===== src/rtl/seq_det_pkg.sv =====
// Shared types and constants for the serial pattern-detect controller.
// Provides the run-state enum, default sizing/pattern and the length clamp.
package seq_det_pkg;

    localparam int          MAX_LEN_DEF     = 12;
    localparam logic [11:0] DEF_PATTERN_DEF = 12'b111000000111;

    typedef enum logic [1:0] {
        ST_IDLE = 2'd0,
        ST_FILL = 2'd1,
        ST_HUNT = 2'd2,
        ST_DONE = 2'd3
    } state_e;

    // A pattern shorter than 2 bits is meaningless; longer than the window
    // cannot be held. Clamp into [2, max_len].
    function automatic int unsigned clamp_len(int unsigned len,
                                              int unsigned max_len);
        if (len < 2) begin
            return 2;
        end else if (len > max_len) begin
            return max_len;
        end
        return len;
    endfunction

endpackage


===== src/rtl/seq_window_match.sv =====
// Serial shift window, fill counter and masked pattern compare.
// Ports: clk, rst (async high), clr_i (restart), shift_i (accepted bit),
//   x_i (data), ovl_i (overlap), len_i, pattern_i; match_o and full_o are
//   combinational strobes describing the result of the current shift.
module seq_window_match
    import seq_det_pkg::*;
#(
    parameter  int MAX_LEN = MAX_LEN_DEF,
    localparam int LEN_W   = $clog2(MAX_LEN + 1)
) (
    input  logic               clk,
    input  logic               rst,
    input  logic               clr_i,
    input  logic               shift_i,
    input  logic               x_i,
    input  logic               ovl_i,
    input  logic [LEN_W-1:0]   len_i,
    input  logic [MAX_LEN-1:0] pattern_i,
    output logic               match_o,
    output logic               full_o
);

    // Only the newest MAX_LEN-1 bits are kept; together with the incoming
    // bit they form the full MAX_LEN window that is compared.
    logic [MAX_LEN-2:0] hist_q, hist_d;
    logic [LEN_W-1:0]   fill_q, fill_d;

    logic [MAX_LEN-1:0] win_nxt;
    logic [MAX_LEN-1:0] mask;
    logic [LEN_W-1:0]   fill_nxt;
    logic               hit;

    always_comb begin
        win_nxt = {hist_q, x_i};

        mask = '0;
        for (int i = 0; i < MAX_LEN; i++) begin
            mask[i] = (i < int'(len_i));
        end

        fill_nxt = (fill_q < len_i) ? fill_q + LEN_W'(1) : len_i;

        hit = (((win_nxt ^ pattern_i) & mask) == '0)
              && (fill_nxt == len_i);

        match_o = shift_i && hit;
        full_o  = shift_i && (fill_nxt == len_i);

        hist_d = hist_q;
        fill_d = fill_q;
        if (clr_i) begin
            hist_d = '0;
            fill_d = '0;
        end else if (shift_i) begin
            hist_d = win_nxt[MAX_LEN-2:0];
            // Non-overlapping mode: bits of a match are not reused.
            fill_d = (hit && !ovl_i) ? '0 : fill_nxt;
        end
    end

    always_ff @(posedge clk or posedge rst) begin
        if (rst) begin
            hist_q <= '0;
            fill_q <= '0;
        end else begin
            hist_q <= hist_d;
            fill_q <= fill_d;
        end
    end

endmodule


===== src/rtl/seq_det_ctrl.sv =====
// Runtime-configurable serial pattern-detect controller: config registers
// behind a valid/ready port, run FSM (IDLE/FILL/HUNT/DONE), match counter.
// Ports: clk, rst; cfg_valid_i/cfg_ready_o + cfg_pattern_i/len/ovl/target;
//   start_i, abort_i; x_valid_i, x_i; det_o, busy_o, done_o, match_cnt_o.
module seq_det_ctrl
    import seq_det_pkg::*;
#(
    parameter  int                 MAX_LEN     = MAX_LEN_DEF,
    parameter  int                 CNT_W       = 8,
    parameter  logic [MAX_LEN-1:0] DEF_PATTERN = MAX_LEN'(DEF_PATTERN_DEF),
    localparam int                 LEN_W       = $clog2(MAX_LEN + 1)
) (
    input  logic               clk,
    input  logic               rst,
    input  logic               cfg_valid_i,
    output logic               cfg_ready_o,
    input  logic [MAX_LEN-1:0] cfg_pattern_i,
    input  logic [LEN_W-1:0]   cfg_len_i,
    input  logic               cfg_ovl_i,
    input  logic [CNT_W-1:0]   cfg_target_i,
    input  logic               start_i,
    input  logic               abort_i,
    input  logic               x_valid_i,
    input  logic               x_i,
    output logic               det_o,
    output logic               busy_o,
    output logic               done_o,
    output logic [CNT_W-1:0]   match_cnt_o
);

    state_e             state_q, state_d;
    logic [MAX_LEN-1:0] pattern_q, pattern_d;
    logic [LEN_W-1:0]   len_q, len_d;
    logic               ovl_q, ovl_d;
    logic [CNT_W-1:0]   target_q, target_d;
    logic [CNT_W-1:0]   cnt_q, cnt_d;
    logic               det_q, det_d;
    logic               busy_q, busy_d;
    logic               done_q, done_d;

    logic             idle_like;
    logic             running;
    logic             start_go;
    logic             shift;
    logic             match;
    logic             full;
    logic [CNT_W-1:0] cnt_inc;

    seq_window_match #(
        .MAX_LEN (MAX_LEN)
    ) u_win (
        .clk       (clk),
        .rst       (rst),
        .clr_i     (start_go),
        .shift_i   (shift),
        .x_i       (x_i),
        .ovl_i     (ovl_q),
        .len_i     (len_q),
        .pattern_i (pattern_q),
        .match_o   (match),
        .full_o    (full)
    );

    always_comb begin
        idle_like = (state_q == ST_IDLE) || (state_q == ST_DONE);
        running   = (state_q == ST_FILL) || (state_q == ST_HUNT);
        start_go  = start_i && idle_like && !abort_i;
        // Abort suppresses the shift so a completing bit cannot pulse det_o.
        shift     = running && x_valid_i && !abort_i;
        cnt_inc   = (cnt_q == '1) ? cnt_q : cnt_q + CNT_W'(1);

        pattern_d = pattern_q;
        len_d     = len_q;
        ovl_d     = ovl_q;
        target_d  = target_q;
        if (cfg_valid_i && idle_like) begin
            pattern_d = cfg_pattern_i;
            len_d     = LEN_W'(clamp_len(32'(cfg_len_i), MAX_LEN));
            ovl_d     = cfg_ovl_i;
            target_d  = cfg_target_i;
        end

        state_d = state_q;
        cnt_d   = cnt_q;
        det_d   = 1'b0;
        if (abort_i) begin
            state_d = ST_IDLE;
        end else begin
            unique case (state_q)
                ST_IDLE, ST_DONE: begin
                    if (start_i) begin
                        state_d = ST_FILL;
                        cnt_d   = '0;
                    end
                end
                ST_FILL, ST_HUNT: begin
                    if (match) begin
                        det_d = 1'b1;
                        cnt_d = cnt_inc;
                        if ((target_q != '0) && (cnt_inc == target_q)) begin
                            state_d = ST_DONE;
                        end else if (!ovl_q) begin
                            state_d = ST_FILL;
                        end else begin
                            state_d = ST_HUNT;
                        end
                    end else if (full) begin
                        state_d = ST_HUNT;
                    end
                end
                default: state_d = ST_IDLE;
            endcase
        end

        busy_d = (state_d == ST_FILL) || (state_d == ST_HUNT);
        done_d = (state_d == ST_DONE);
    end

    always_ff @(posedge clk or posedge rst) begin
        if (rst) begin
            state_q   <= ST_IDLE;
            pattern_q <= DEF_PATTERN;
            len_q     <= LEN_W'(MAX_LEN);
            ovl_q     <= 1'b1;
            target_q  <= '0;
            cnt_q     <= '0;
            det_q     <= 1'b0;
            busy_q    <= 1'b0;
            done_q    <= 1'b0;
        end else begin
            state_q   <= state_d;
            pattern_q <= pattern_d;
            len_q     <= len_d;
            ovl_q     <= ovl_d;
            target_q  <= target_d;
            cnt_q     <= cnt_d;
            det_q     <= det_d;
            busy_q    <= busy_d;
            done_q    <= done_d;
        end
    end

    assign cfg_ready_o = (state_q == ST_IDLE) || (state_q == ST_DONE);
    assign det_o       = det_q;
    assign busy_o      = busy_q;
    assign done_o      = done_q;
    assign match_cnt_o = cnt_q;

endmodule


===== config.mk =====
export PLATFORM = asap7
export DESIGN_NAME = seq_det_ctrl
export DESIGN_NICKNAME = d
export VERILOG_FILES = /design/src/rtl/seq_det_pkg.sv /design/src/rtl/seq_window_match.sv /design/src/rtl/seq_det_ctrl.sv
export SDC_FILE = /design/constraint.sdc
export NUM_CORES = 1
export LEC_CHECK = 0
export BUFFER_PORTS_ARGS = -buffer_cell BUFx4_ASAP7_75t_R
export CAP_MARGIN = 5
export CORE_AREA = 1.2 1.2 12.2 15.1
export CORNER = BC
export CTS_CLUSTER_SIZE = 8
export DETAILED_ROUTE_END_ITERATION = 10
export DIE_AREA = 0 0 13.4 16.3
export PLACE_DENSITY = 0.56
export SYNTH_ARGS = -nofsm -noshare
export SYNTH_HDL_FRONTEND = slang
export SYNTH_SLANG_ARGS = --single-unit

===== constraint.sdc =====
# times in ps, capacitances in fF
create_clock -name clk -period 260 [get_ports clk]
set_input_delay 0 -clock clk [delete_from_list [all_inputs] [get_ports clk]]
set_output_delay 0 -clock clk [all_outputs]
set_load 2 [all_outputs]

* Yosys cells after proc, flatten, opt, wreduce, memory -nomap -nowiden
Index checks and enable logic that the tools add are counted.
Cells by class: equal/unequal tests 11, $lt $le $gt $ge 15, $add $sub $neg 2, bitwise logic cells 3, reduce and logical (&&, ||, !) cells 22, multiplexer cells 26
Operators by type and width (number):
- $mux W4 | 7
- $mux W8 | 3
- $mux W11 | 2
- $lt A3 B4 Y1 const A | 4
- $lt A4 B4 Y1 const A | 4
- $pmux W8 S2 | 1
- $and A12 B12 Y12 | 1
- $logic_not A12 Y1 | 1
- $mux W2 | 6
- $xor A12 B12 Y12 | 1
- $logic_and A1 B1 Y1 | 10
- $add A8 B1 Y8 const B | 1
- $eq A2 B2 Y1 const B | 4
- $eq A8 B8 Y1 | 1
- $eq A8 B8 Y1 const B | 1
- $lt A1 B4 Y1 const A | 2
- $lt A2 B4 Y1 const A | 2
- $reduce_bool A8 Y1 | 1
- $mux W1 | 6
- $add A4 B1 Y4 const B | 1
- $eq A2 B1 Y1 const B | 2
- $eq A4 B4 Y1 | 1
- $gt A4 B4 Y1 const B | 1
- $lt A4 B2 Y1 const B | 1
- other kinds (10) | 15
Storage, ports and cells: word-level logic and storage cells 90, bits in registers 53, input port bits 32

* Longest topological paths before layout
Gate-level depths: netlist (run 1).
depth after elaboration 11, gate-level depth with buffers 11

* Modules after synthesis
A second synthesis (run 1) with hierarchy kept.
Second synthesis, totals: cell total of the unflattened synthesis 360, area total of the unflattened synthesis 49.135 µm²
Modules (own cells, without submodules):
- seq_det_ctrl | cells each 226, area an instance 31.143 µm², instances 1
- seq_window_match | cells each 134, area an instance 17.992 µm², instances 1

* Worst setup path before layout (run 1)
No wires, ideal clock.
kind register -> register, start reg len_q[2], end reg busy_q, in the netlist busy_o, setup slack -3.7 ps, setup time 15.0 ps, required time 245.0 ps, stages on the path, launching flop included 12, arrival time 248.7 ps, cells stage by stage DFFASRHQNx1 > BUFx4f > OA21x2 > AO21x1 > OA211x2 > OA211x2 > OA211x2 > BUFx6f > AO21x1 > OA211x2 > BUFx6f > XOR2x1
On the way: word-level cells in the longest chain between the ends 10
Ends and longest elaborated chain:
- from (decl) | line seq_det_ctrl.sv:33 | logic [LEN_W-1:0] len_q, len_d;
- from (signal assigned) | line seq_det_ctrl.sv:123 | len_q <= LEN_W'(MAX_LEN);
- from (signal assigned) | line seq_det_ctrl.sv:133 | len_q <= len_d;
- $lt A4 B4 Y1, or another cell as far along | line seq_window_match.sv:41 | fill_nxt = (fill_q < len_i) ? fill_q + LEN_W'(1) : len_i;
- $mux W4 or $and A12 B12 Y12 (tied branches) | line seq_window_match.sv:41, seq_window_match.sv:43
- $eq A4 B4 Y1 or $logic_not A12 Y1 (tied branches) | line seq_window_match.sv:44, seq_window_match.sv:47, seq_window_match.sv:43
- $logic_and A1 B1 Y1, on equally long branches | line seq_window_match.sv:47, seq_window_match.sv:44
- $mux W2 or $logic_and A1 B1 Y1 (tied branches) | line seq_det_ctrl.sv:107, seq_window_match.sv:46
- $mux W2 * | line seq_det_ctrl.sv:97 | if (match) begin
- $pmux W2 S2 * | line seq_det_ctrl.sv:89 | unique case (state_q)
- $mux W2 * | line seq_det_ctrl.sv:86 | if (abort_i) begin
- named net state_d[0] | line seq_det_ctrl.sv:31 | state_e state_q, state_d;
- $eq A2 B1 Y1 or $eq A2 B2 Y1 (tied branches) | line seq_det_ctrl.sv:115 | busy_d = (state_d == ST_FILL) || (state_d == ST_HUNT);
- $logic_or A1 B1 Y1 * | line seq_det_ctrl.sv:115
- named net busy_d | line seq_det_ctrl.sv:38 | logic busy_q, busy_d;
- to (signal assigned) | line seq_det_ctrl.sv:138 | busy_q <= busy_d;
- to (decl) | line seq_det_ctrl.sv:38
The timed path passes the listed nets; every way through them passes the cells marked *. A chain may end at the register's enable or synchronous reset.

* Worst setup path after layout (run 1)
start reg cnt_q[4], in the netlist match_cnt_o[4], end reg done_q, in the netlist done_o
On the way: word-level cells in the longest chain between the ends 9
Ends and longest elaborated chain:
- from (decl) | line seq_det_ctrl.sv:36 | logic [CNT_W-1:0] cnt_q, cnt_d;
- from (signal assigned) | line seq_det_ctrl.sv:136 | cnt_q <= cnt_d;
- $add A8 B1 Y8 or $eq A8 B8 Y1 (tied branches) | line seq_det_ctrl.sv:70 | cnt_inc = (cnt_q == '1) ? cnt_q : cnt_q + CNT_W'(1);
- $mux W8 * | line seq_det_ctrl.sv:70
- $eq A8 B8 Y1 * | line seq_det_ctrl.sv:100 | if ((target_q != '0) && (cnt_inc == target_q)) begin
- $logic_and A1 B1 Y1 * | line seq_det_ctrl.sv:100
- $mux W2 * | line seq_det_ctrl.sv:100
- $mux W2 * | line seq_det_ctrl.sv:97
- $pmux W2 S2 * | line seq_det_ctrl.sv:89
- $mux W2 * | line seq_det_ctrl.sv:86
- named net state_d[1] | line seq_det_ctrl.sv:31
- $eq A2 B2 Y1 * | line seq_det_ctrl.sv:116 | done_d = (state_d == ST_DONE);
- named net done_d | line seq_det_ctrl.sv:39 | logic done_q, done_d;
- to (signal assigned) | line seq_det_ctrl.sv:139 | done_q <= done_d;
- to (decl) | line seq_det_ctrl.sv:39
Marked as above.

==> results of run 1 <==
-- how the worst max path moves through the flow --
stage	startpoint	endpoint	slack [ps]	cells after the start
after detailed placement	len_q[1]	match_cnt_o[0]	-5	8
final	match_cnt_o[4]	done_o	4	8
after CTS	match_cnt_o[0]	done_o	4	8
after global placement	len_q[1]	match_cnt_o[2]	-2	8
after floorplan	len_q[1]	busy_o	-3	11
after global routing	len_q[1]	busy_o	-0.3	8
-- repair_timing --
item / 4_1_cts / 5_1_grt
gates resized for setup: 1 / 0
setup endpoints to repair: 6 / 2
hold buffers: 83 / 0
setup buffers: 1 / 2
hold endpoints to repair: 42 / 0
-- worst register-to-register path: stages (launching register included) --
cell and delay, ps:
DFFASRHQNx1 50, OR4x1 35, OA211x2 26, AO21x1 20, XNOR2x2 22, AND2x2 15, AND5x2 32, OA31x2 25
OA211x2 20
-- report_power, final --
group	internal (uW)	switching [uW]	total [uW]
sequential	301	49.3	350
combinational	274	170	444
clock	107	97.7	205
-- sequential cells by signal, summed over array words and instances, names as in the netlist --
name          count
pattern_q        12
u_win.hist_q     11
match_cnt_o       8
target_q          8
len_q             4
u_win.fill_q      4
state_q           2
busy_o            1
det_o             1
done_o            1
ovl_q             1
-- synthesized netlist by cell type --
cell,instances
NAND2x1,34
AND4x2,1
AO22x1,1
AND4x1,1
BUFx3,1
OAI21x1,5
OAI22x1,7
OA21x2,40
INVx1,39
AND3x1,13
MAJx2,1
OA211x2,18
DFFASRHQNx1,53
BUFx4f,2
BUFx6f,5
BUFx2,11
OR3x1,11
OR4x1,3
XOR2x2,5
AO21x1,21
NOR2x1,4
XNOR2x2,22
TIEHIx1,1
AOI211x1,1
XOR2x1,1
OA22x2,1
INVx2,1
AND5x1,2
OA31x2,2
AND5x2,1
NOR3x1,1
AND2x2,6
OA222x2,1
AOI21x1,5
-- layer usage --
| layer | vias to the layer above | GRT usage (%) | wire length (um) |
|---|---|---|---|
| M1 | 1440 | - | - |
| M2 | 2041 | 11.3 | 353 |
| M3 | 117 | 12.4 | 518 |
| M4 | 35 | 1.14 | 37 |
| M5 | 0 | 2.08 | 45 |
| M6 | 0 | 0 | 0 |
| M7 | - | 0 | 0 |
-- metrics by stage --
stage | instance area, um2 | TNS, ps
2_1_floorplan | 49.1 | -3.87
5_1_grt | 65.4 | -0.268
6_report | 65.4 | 0
3_5_place_dp | 58.0 | -20.0
4_1_cts | 65.2 | 0
3_3_place_gp | 58.0 | -4.53
-- cells by family (layout without fill, tap and decap cells) --
logic type | after synthesis | in the layout | synth area share (%)
AOI/OAI and AO/OA | 102 | 102 | 24.1
and+or+nand+nor | 77 | 77 | 15.3
buffers and inverters | 59 | 214 | 7.72
DFF | 53 | 53 | 42.9
xor gates and xnor gates | 28 | 28 | 9.62
adders and majority gates | 1 | 1 | 0.280
other | 1 | 53 | 0.0934
-- final cells by class --
type / count / area, um2 / area share [%]
flip-flops and latches: 53 / 20.1 / 30.7
tie cells: 53 / 2.32 / 3.54
well taps: 100 / 2.92 / 4.46
repair buffers: 166 / 14.1 / 21.6
multi-input cells: 208 / 23.1 / 35.3
clock buffers: 8 / 1.09 / 1.67
inverters: 40 / 1.76 / 2.70
-- cell usage in the layout, fill, tap and decap left out, types with 2 or more instances in the layout --
master,Yosys,final
AND2x2,6,6
NOR2x1,4,3
BUFx2,11,83
BUFx4,0,48
OR3x1,11,11
OAI22x1,7,7
AO21x1,21,21
XOR2x2,5,5
BUFx8,0,2
BUFx6f,5,3
NAND2x1,34,34
DFFASRHQNx1,53,53
OA211x2,18,18
AND3x1,13,13
OA31x2,2,2
TIEHIx1,1,53
OAI21x1,5,5
XNOR2x2,22,22
AOI21x1,5,5
OR4x1,3,3
OA21x2,40,40
INVx1,39,39
AND5x1,2,2
BUFx3,1,37
==> key figures, run 1 <==
Routing
  • Drt total wl: 955 um
  • Antenna viol nets, final: 0
  • DRC Markers: 0
  • DRT Pass-1 Iters: 3
  • Starting DRC count in detailed routing: 67
  • DR vias: 3,633
  • Avg Vias per Cell: 5.79
  • Wire per inst: 1.52 um

Timing
  • Hold_ws: 1.04 ps
  • Clk_skew: 3.70 ps
  • Relative slew slack: 68.8%
  • Worst Tran Pin Value: 100 ps
  • Crit path time final: 256 ps
  • Final Max Tran Viols: 0
  • Final setup margin: 3.77 ps
  • Endpoints failing hold: 0
  • FMAX: 3900 MHz
  • Unrepaired setup endpoints after global routing: true
  • Final setup fails: 0
  • Fin crit share: 98.6%

Clocking
  • CTS tree: built
  • Clock-pin slew on the worst setup and hold paths: 23 ps
  • CTS H-tree depth: 2
  • Worst skew pair latency: 44 ps
  • Clock Sinks: 53
  • CTS buffer count: 5
  • Clock buffer depth: 2
  • Clock tree root driver cell: BUFx4

Finish
  • N_diodes: 0
  • Number of fill cells: 808
  • Final core utilization: 44.4%
  • Final net count: 559
  • Finished Layout Cells: 628
  • Area Overhead vs Synth: 39.7%
  • Share of layout cells above drive strength 1: 51.9%

Floorplanning
  • Site Rows: 50
  • Core Area: 147 um2
  • Die area: 218 um2
  • Initial Util: 31.8%
  • IO Count: 44
  • Chip width: 13.4 um
  • Die Height: 16.3 um

Worst setup path
  • Bufs and invs on worst path: 0
  • Worst path max stage delay: 50 ps
  • CP Class: reg2reg
  • Crit path DAT: 290 ps
  • Slowest cell on crit path: DFFASRHQNx1
  • Critical register-to-register path startpoint: match_cnt_o[4]
  • Startpoint Class: register
  • Setup crit end kind: register
  • R2r setup slk: 4 ps
  • Worst r2r dst: done_o
  • Cell count of the worst reg-to-reg path: 8
  • Critical path, cell by cell: OR4x1 -> OA211x2 -> AO21x1 -> XNOR2x2 -> AND2x2 -> AND5x2 -> OA31x2 -> OA211x2
  • Most Frequent Cell on Critical Path: OA211x2
  • CP delay by family, top: compound AO/OA/AOI/OAI gates
  • Data required time of the critical path: 294 ps
  • Worst-path maximum fanout: 4

Global route
  • First-pass GRT wire length: 1610 um
  • Largest net degree at the start of global routing: 43
  • Total GRT Usage: 5.57%
  • Grt ovf: 0
  • Vias in the first global route: 3,512

Synth
  • Syn Area/Cell: 0.146 um2
  • Yosys top cell by area: DFFASRHQNx1
  • Synth warn: 1
  • Register area share after synthesis: 42.9%
  • Post-synthesis instance area: 46.8 um2
  • Synth Instances: 321
  • Yosys reg bits: 53
  • Top-area cell type share of the netlist area: 42.9%
  • Synth unique cells: 34
  • Ranking of synthesized cells by area: DFFASRHQNx1 43%, OA21x2 8.7%, XNOR2x2 7.5%

Job
  • Maximum capacitance violations: 0

Power and ir drop
  • Total power: 999 uW
  • Static Leakage: 0.0369 uW
  • Maximum vdd drop: 4.77 mV
  • Pwr/cell area: 15,300 mW/mm2

Place
  • PortBufs: 43
  • Routability cong.: 0.585
  • DPL Wire Length: 719 um
  • DP Cell Count: 534
  • Post-Place Setup Slack: -5.05 ps

Worst hold path
  • Worst min-delay path class: in2async

Status
  • Status: completed
Power figures use the tool's default switching activity.
==> inputs of run 2 (changes only) <==
- PLACE_DENSITY: 0.56 -> 0.54
- SLEW_MARGIN: default -> 10
- clock period: 260 -> 295 ps (I/O delays scaled with it)
==> run 2 against run 1 <==
Wire length fell by 3.7%. Combinational power fell by 22%. Clock skew down 0.29 ps. Critical path type unchanged. Clock power fell by 14%. Sequential cell count did not move. Non-clock buffer count is 24 lower. Total power shrank 15%. First-iteration DRC count decreased by 9.0%. Count of clock-buffer cells in the layout unchanged. Utilization decreased by 1.6 points. Cell area fell by 3.6%.
==> key figures, run 2 (same netlist as run 1, synthesis figures left out) <==
Status
  • Status: completed (unchanged)

Global route
  • Vias in the first global route: 3,362 (was 3,512)
  • Largest net degree at the start of global routing: 32 (was 43)
  • Total GRT Usage: 5.30% (was 5.57%)
  • First-pass GRT wire length: 1530 um (was 1610 um)
  • Grt ovf: 0 (unchanged)

Finish
  • Share of layout cells above drive strength 1: 49.4% (was 51.9%)
  • Area Overhead vs Synth: 34.7% (was 39.7%)
  • Max reg flops: 12 (unchanged)
  • Largest registers: pattern_q (12), u_win.hist_q (11) (unchanged)
  • Register area: 20.1 um2 (unchanged)
  • Final core utilization: 42.8% (was 44.4%)
  • N_diodes: 0 (unchanged)
  • Number of fill cells: 780 (was 808)
  • Final net count: 535 (was 559)
  • Finished Layout Cells: 604 (was 628)
  • Reg with most FFs: pattern_q (unchanged)
  • Multi-input gate area in the final layout: 23.1 um2 (about the same)
  • Most frequent cells in the layout: 84 x BUFx2, 53 x DFFASRHQNx1, 53 x TIEHIx1, 48 x BUFx4, 40 x OA21x2 (was 83 x BUFx2, 53 x DFFASRHQNx1, 53 x TIEHIx1, 48 x BUFx4, 40 x OA21x2)
  • Most common cell after layout, fill and taps aside: BUFx2 (unchanged)

Worst setup path
  • CP Launch Point: len_q[1] (was match_cnt_o[4])
  • Crit path DAT: 315 ps (was 290 ps)
  • Setup crit end kind: register (unchanged)
  • Startpoint Class: register (unchanged)
  • CP Class: reg2reg (unchanged)
  • Cell count of the worst reg-to-reg path: 8 (unchanged)
  • Data required time of the critical path: 326 ps (was 294 ps)
  • R2r setup slk: 11 ps (was 4 ps)
  • Worst r2r dst: match_cnt_o[4] (was done_o)
  • Critical path destination: match_cnt_o[4] (was done_o)
  • Critical register-to-register path startpoint: len_q[1] (was match_cnt_o[4])
  • Worst-path maximum fanout: 11 (was 4)

Clocking
  • Clock tree root driver cell: BUFx4 (unchanged)
  • CTS tree: built (unchanged)
  • Worst skew pair latency: 45 ps (was 44 ps)
  • Clock Sinks: 53 (unchanged)
  • Clock buffer depth: 2 (unchanged)
  • Post-cts resize count: 0 (was 1)
  • Clock-pin slew on the worst setup and hold paths: 22 ps (was 23 ps)
  • CTS H-tree depth: 2 (unchanged)
  • CTS buffer count: 5 (unchanged)

Job
  • Maximum capacitance violations: 0 (unchanged)

Routing
  • Drt total wl: 920 um (was 955 um)
  • Antenna viol nets, final: 0 (unchanged)
  • Avg Vias per Cell: 5.78 (was 5.79)
  • DRT Pass-1 Iters: 4 (was 3)
  • DR vias: 3,489 (was 3,633)
  • DRC Markers: 0 (unchanged)
  • Starting DRC count in detailed routing: 61 (was 67)
  • Wire per inst: 1.52 um (about the same)

Floorplanning
  • Site Rows: 50 (unchanged)
  • Initial Util: 31.8% (unchanged)
  • Die area: 218 um2 (unchanged)
  • IO Count: 44 (unchanged)
  • Die Height: 16.3 um (unchanged)
  • Chip width: 13.4 um (unchanged)
  • Core Area: 147 um2 (unchanged)

Timing
  • Unrepaired setup endpoints after global routing: false (was true)
  • Worst Tran Pin Value: 160 ps (was 100 ps)
  • Fin crit share: 96.1% (was 98.6%)
  • Relative slew slack: 50.0% (was 68.8%)
  • FMAX: 3530 MHz (was 3900 MHz)
  • Final Max Tran Viols: 0 (unchanged)
  • Final setup fails: 0 (unchanged)
  • Clk_skew: 3.41 ps (was 3.70 ps)
  • Endpoints failing hold: 0 (unchanged)
  • Crit path time final: 284 ps (was 256 ps)
  • Setup TNS: 0 ps (unchanged)

Power and ir drop
  • Maximum vdd drop: 3.52 mV (was 4.77 mV)
  • Pwr/cell area: 13,400 mW/mm2 (was 15,300 mW/mm2)
  • Static Leakage: 0.0339 uW (was 0.0369 uW)

Place
  • PortBufs: 43 (unchanged)
  • DPL Wire Length: 689 um (was 719 um)
  • Routability cong.: 0.578 (was 0.585)
  • DP Cell Count: 511 (was 534)

Worst hold path
  • Worst min-delay path class: in2reg (was in2async)
  • Hold-critical path depth: 4
-- run 2: changes by cell type in the layout (fill, tap and decap cells not counted), sizes merged --
cell  change
BUF      -24
-- run 2: per-stage QoR --
step / total power [uW] / hold WS, ps / cell area [um2] / setup slack, ps
after floorplan: 589 / 2.92 / 49.1 / 31.3
after global placement: 629 / 21.8 / 55.8 / 19.4
after detailed placement: 630 / 21.8 / 55.8 / 14.4
after CTS: 846 / 1.04 / 62.9 / 10.6
after global routing: 874 / 1.60 / 63.0 / 4.30
final: 844 / 2.06 / 63.0 / 11.4
-- run 2: layout make-up --
class / count / share of cell area, %
multi-input combinational: 208 / 36.6
tap: 100 / 4.63
inverter: 40 / 2.80
tie: 53 / 3.68
timing repair buffer: 142 / 18.8
sequential: 53 / 31.9
clock buffer: 8 / 1.67
-- run 2: routing by layer --
metal	part of all wire (%)	vias to the layer above	GRT usage, %	routed length (um)
M6	0	0	0	0
M3	54	111	11.5	496
M2	37	1952	10.9	343
M1	-	1392	-	-
M4	4.8	34	1.27	44
M5	3.9	0	1.89	36
M7	0	-	0	0
-- run 2: power by group --
part | switching (uW) | internal, uW | total [uW]
combinational | 132 | 216 | 348
sequential | 53.4 | 266 | 319
clock | 86.0 | 90.9 | 177
-- run 2: worst min path at each step --
stage / to / slack [ps] / startpoint
floorplan: u_win.hist_q[0] / 3 / x_i
global placement: pattern_q[10] / 22 / cfg_pattern_i[10]
detailed placement: pattern_q[7] / 22 / cfg_pattern_i[7]
CTS: match_cnt_o[7] / 1 / start_i
global route: match_cnt_o[7] / 2 / start_i
finish: u_win.hist_q[10] / 2 / abort_i
-- run 2: worst max-delay path, cell delays in order, from the launching register on --
cell,delay [ps]
DFFASRHQNx1,69
OA21x2,26
AO21x1,14
OA211x2,26
OA211x2,27
OA211x2,35
NOR2x1,34
AO21x1,21
OA21x2,16
-- run 2: repair_timing --
item,in CTS,in global routing
hold endpoints to repair,41,0
setup buffers,0,2
hold buffers,83,0
setup endpoints to repair,0,2
==> inputs of run 3 (changes only) <==
- BUFFER_PORTS_ARGS: -buffer_cell BUFx4_ASAP7_75t_R -> -buffer_cell BUFx2_ASAP7_75t_R
==> run 3 against run 2 <==
The flow now finishes with violations (hold timing). First-iteration DRC count is 36% higher. Largest cell class unchanged. Total power is 3.7% lower. Highest routed layer unchanged. Non-clock buffer count grew 9.
==> key figures, run 3 (same netlist as run 1, synthesis figures left out) <==
Worst setup path
  • Data required time of the critical path: 327 ps (was 326 ps)
  • Setup crit end kind: register (unchanged)
  • Worst path max stage delay: 70 ps (was 69 ps)
  • Worst-path maximum fanout: 11 (unchanged)
  • Most Frequent Cell on Critical Path: OA211x2 (unchanged)
  • Startpoint Class: register (unchanged)
  • Cell count of the worst reg-to-reg path: 8 (unchanged)
  • Critical path, cell by cell: OA21x2 -> AO21x1 -> OA211x2 -> OA211x2 -> OA211x2 -> NOR2x1 -> INVx1 -> OAI21x1 (was OA21x2 -> AO21x1 -> OA211x2 -> OA211x2 -> OA211x2 -> NOR2x1 -> AO21x1 -> OA21x2)
  • Slowest cell on crit path: DFFASRHQNx1 (unchanged)
  • CP Class: reg2reg (unchanged)
  • Crit path DAT: 318 ps (was 315 ps)

Floorplanning
  • Site Rows: 50 (unchanged)
  • Die Height: 16.3 um (unchanged)
  • Core Area: 147 um2 (unchanged)
  • Chip width: 13.4 um (unchanged)
  • Die area: 218 um2 (unchanged)
  • Initial Util: 31.8% (unchanged)
  • IO Count: 44 (unchanged)

Routing
  • Drt total wl: 950 um (was 920 um)
  • DRT Pass-1 Iters: 2 (was 4)
  • Wire per inst: 1.55 um (was 1.52 um)
  • DR vias: 3,577 (was 3,489)
  • Avg Vias per Cell: 5.84 (was 5.78)
  • Starting DRC count in detailed routing: 83 (was 61)
  • Antenna viol nets, final: 0 (unchanged)
  • DRC Markers: 0 (unchanged)

Timing
  • Hold_ws: -0.934 ps (was 2.06 ps)
  • Clk_skew: 3.96 ps (was 3.41 ps)
  • Final setup fails: 0 (unchanged)
  • Unrepaired setup endpoints after global routing: false (unchanged)
  • FMAX: 3490 MHz (was 3530 MHz)
  • Relative slew slack: 62.5% (was 50.0%)
  • Crit path time final: 287 ps (was 284 ps)
  • Final Max Tran Viols: 0 (unchanged)
  • Endpoints failing hold: 1 (was 0)
  • Setup TNS: 0 ps (unchanged)
  • Fin crit share: 97.2% (was 96.1%)
  • Worst Tran Pin Value: 120 ps (was 160 ps)

Status
  • Status: complete, but fails checks (was completed)
  • Failing checks: hold timing

Clocking
  • CTS buffer count: 5 (unchanged)
  • CTS H-tree depth: 2 (unchanged)
  • Worst skew pair latency: 46 ps (was 45 ps)
  • Clock Sinks: 53 (unchanged)
  • Clock-pin slew on the worst setup and hold paths: 24 ps (was 22 ps)
  • Post-cts resize count: 0 (unchanged)
  • Clock tree root driver cell: BUFx4 (unchanged)
  • Clock buffer depth: 2 (unchanged)
  • CTS tree: built (unchanged)

Finish
  • Final net count: 544 (was 535)
  • Most frequent cells in the layout: 138 x BUFx2, 53 x DFFASRHQNx1, 53 x TIEHIx1, 40 x OA21x2, 39 x INVx1 (was 84 x BUFx2, 53 x DFFASRHQNx1, 53 x TIEHIx1, 48 x BUFx4, 40 x OA21x2)
  • Final core utilization: 42.4% (was 42.8%)
  • Max reg flops: 12 (unchanged)
  • Finished Layout Cells: 613 (was 604)
  • Largest registers: pattern_q (12), u_win.hist_q (11) (unchanged)
  • Most common cell after layout, fill and taps aside: BUFx2 (unchanged)
  • Register area: 20.1 um2 (unchanged)
  • Multi-input gate area in the final layout: 23.1 um2 (unchanged)
  • Share of layout cells above drive strength 1: 50.3% (was 49.4%)
  • Area Overhead vs Synth: 33.4% (was 34.7%)
  • N_diodes: 0 (unchanged)
  • Reg with most FFs: pattern_q (unchanged)
  • Number of fill cells: 781 (was 780)

Place
  • DPL Wire Length: 691 um (was 689 um)
  • DP Cell Count: 509 (was 511)
  • PortBufs: 43 (unchanged)
  • Routability cong.: 0.565 (was 0.578)

Power and ir drop
  • Maximum vdd drop: 3.36 mV (was 3.52 mV)
  • Static Leakage: 0.0326 uW (was 0.0339 uW)
  • Total power: 813 uW (was 844 uW)
  • Pwr/cell area: 13,000 mW/mm2 (was 13,400 mW/mm2)

Job
  • Maximum capacitance violations: 0 (unchanged)

Global route
  • Grt ovf: 0 (unchanged)
  • First-pass GRT wire length: 1590 um (was 1530 um)
  • Total GRT Usage: 5.48% (was 5.30%)
  • Largest net degree at the start of global routing: 39 (was 32)
  • Vias in the first global route: 3,494 (was 3,362)

Worst hold path
  • Worst min-delay path class: in2async (was in2reg)
-- run 3: cell types whose count changed in the layout (fill, tap and decap cells not counted), sizes merged --
| cell | before | now |
|---|---|---|
| BUF | 150 | 156 |
| CKINVDC | 0 | 1 |
| INV | 40 | 42 |
-- run 3: final timing paths --
kind	start	end	slack, ps
setup reg to reg	len_q[1]	match_cnt_o[2]	8
hold reg to reg	u_win.hist_q[10]	u_win.hist_q[10]	40
hold / removal	rst	pattern_q[3]	-0.9
max in group asynchronous	rst	pattern_q[9]	205
min in group clk	cfg_pattern_i[1]	pattern_q[1]	0.9
setup / recovery	len_q[1]	match_cnt_o[2]	8
-- run 3: through the flow --
stage               setup slack (ps)  cell area, um2
CTS                             9.10            62.3
global placement                18.8            54.4
floorplan                       31.3            49.1
detailed placement              13.9            54.4
finish                          8.13            62.4
global route                   0.626            62.4
-- run 3: worst max-delay path: cells and delay by family (launching register included) --
| family | cells | cell delay [ps] |
|---|---|---|
| AO/OA/AOI/OAI | 6 | 141 |
| buffers and inverters | 1 | 25 |
| flip-flops | 1 | 70 |
| AND/OR/NAND/NOR | 1 | 34 |
-- run 3: repair_timing --
action                                  CTS  global route
hold endpoints to repair                 48             0
setup buffers                             0             1
hold buffers                             95             0
endpoints found under the setup margin    0             1
-- run 3: report_power, final --
part	switching, uW	internal (uW)
Clock	100	49.8
Sequential	55.7	265
Combinational	132	209
Total	288	524
-- run 3: layer usage --
layer | vias to the layer above | routed length [um] | GRT usage, %
M5 | 0 | 45 | 2.17
M3 | 137 | 510 | 12.1
M7 | - | 0 | 0
M6 | 0 | 0 | 0
M1 | 1409 | - | -
M4 | 34 | 45 | 1.14
M2 | 1997 | 349 | 11.0
-- run 3: cell type report --
type / count / share of cell area, %
clock buffers: 5 / 0.817
clock inverters: 3 / 0.817
inverters: 40 / 2.83
multi-input cells: 208 / 36.9
flip-flops and latches: 53 / 32.2
well taps: 100 / 4.67
tie cells: 53 / 3.71
repair buffers: 151 / 18.0
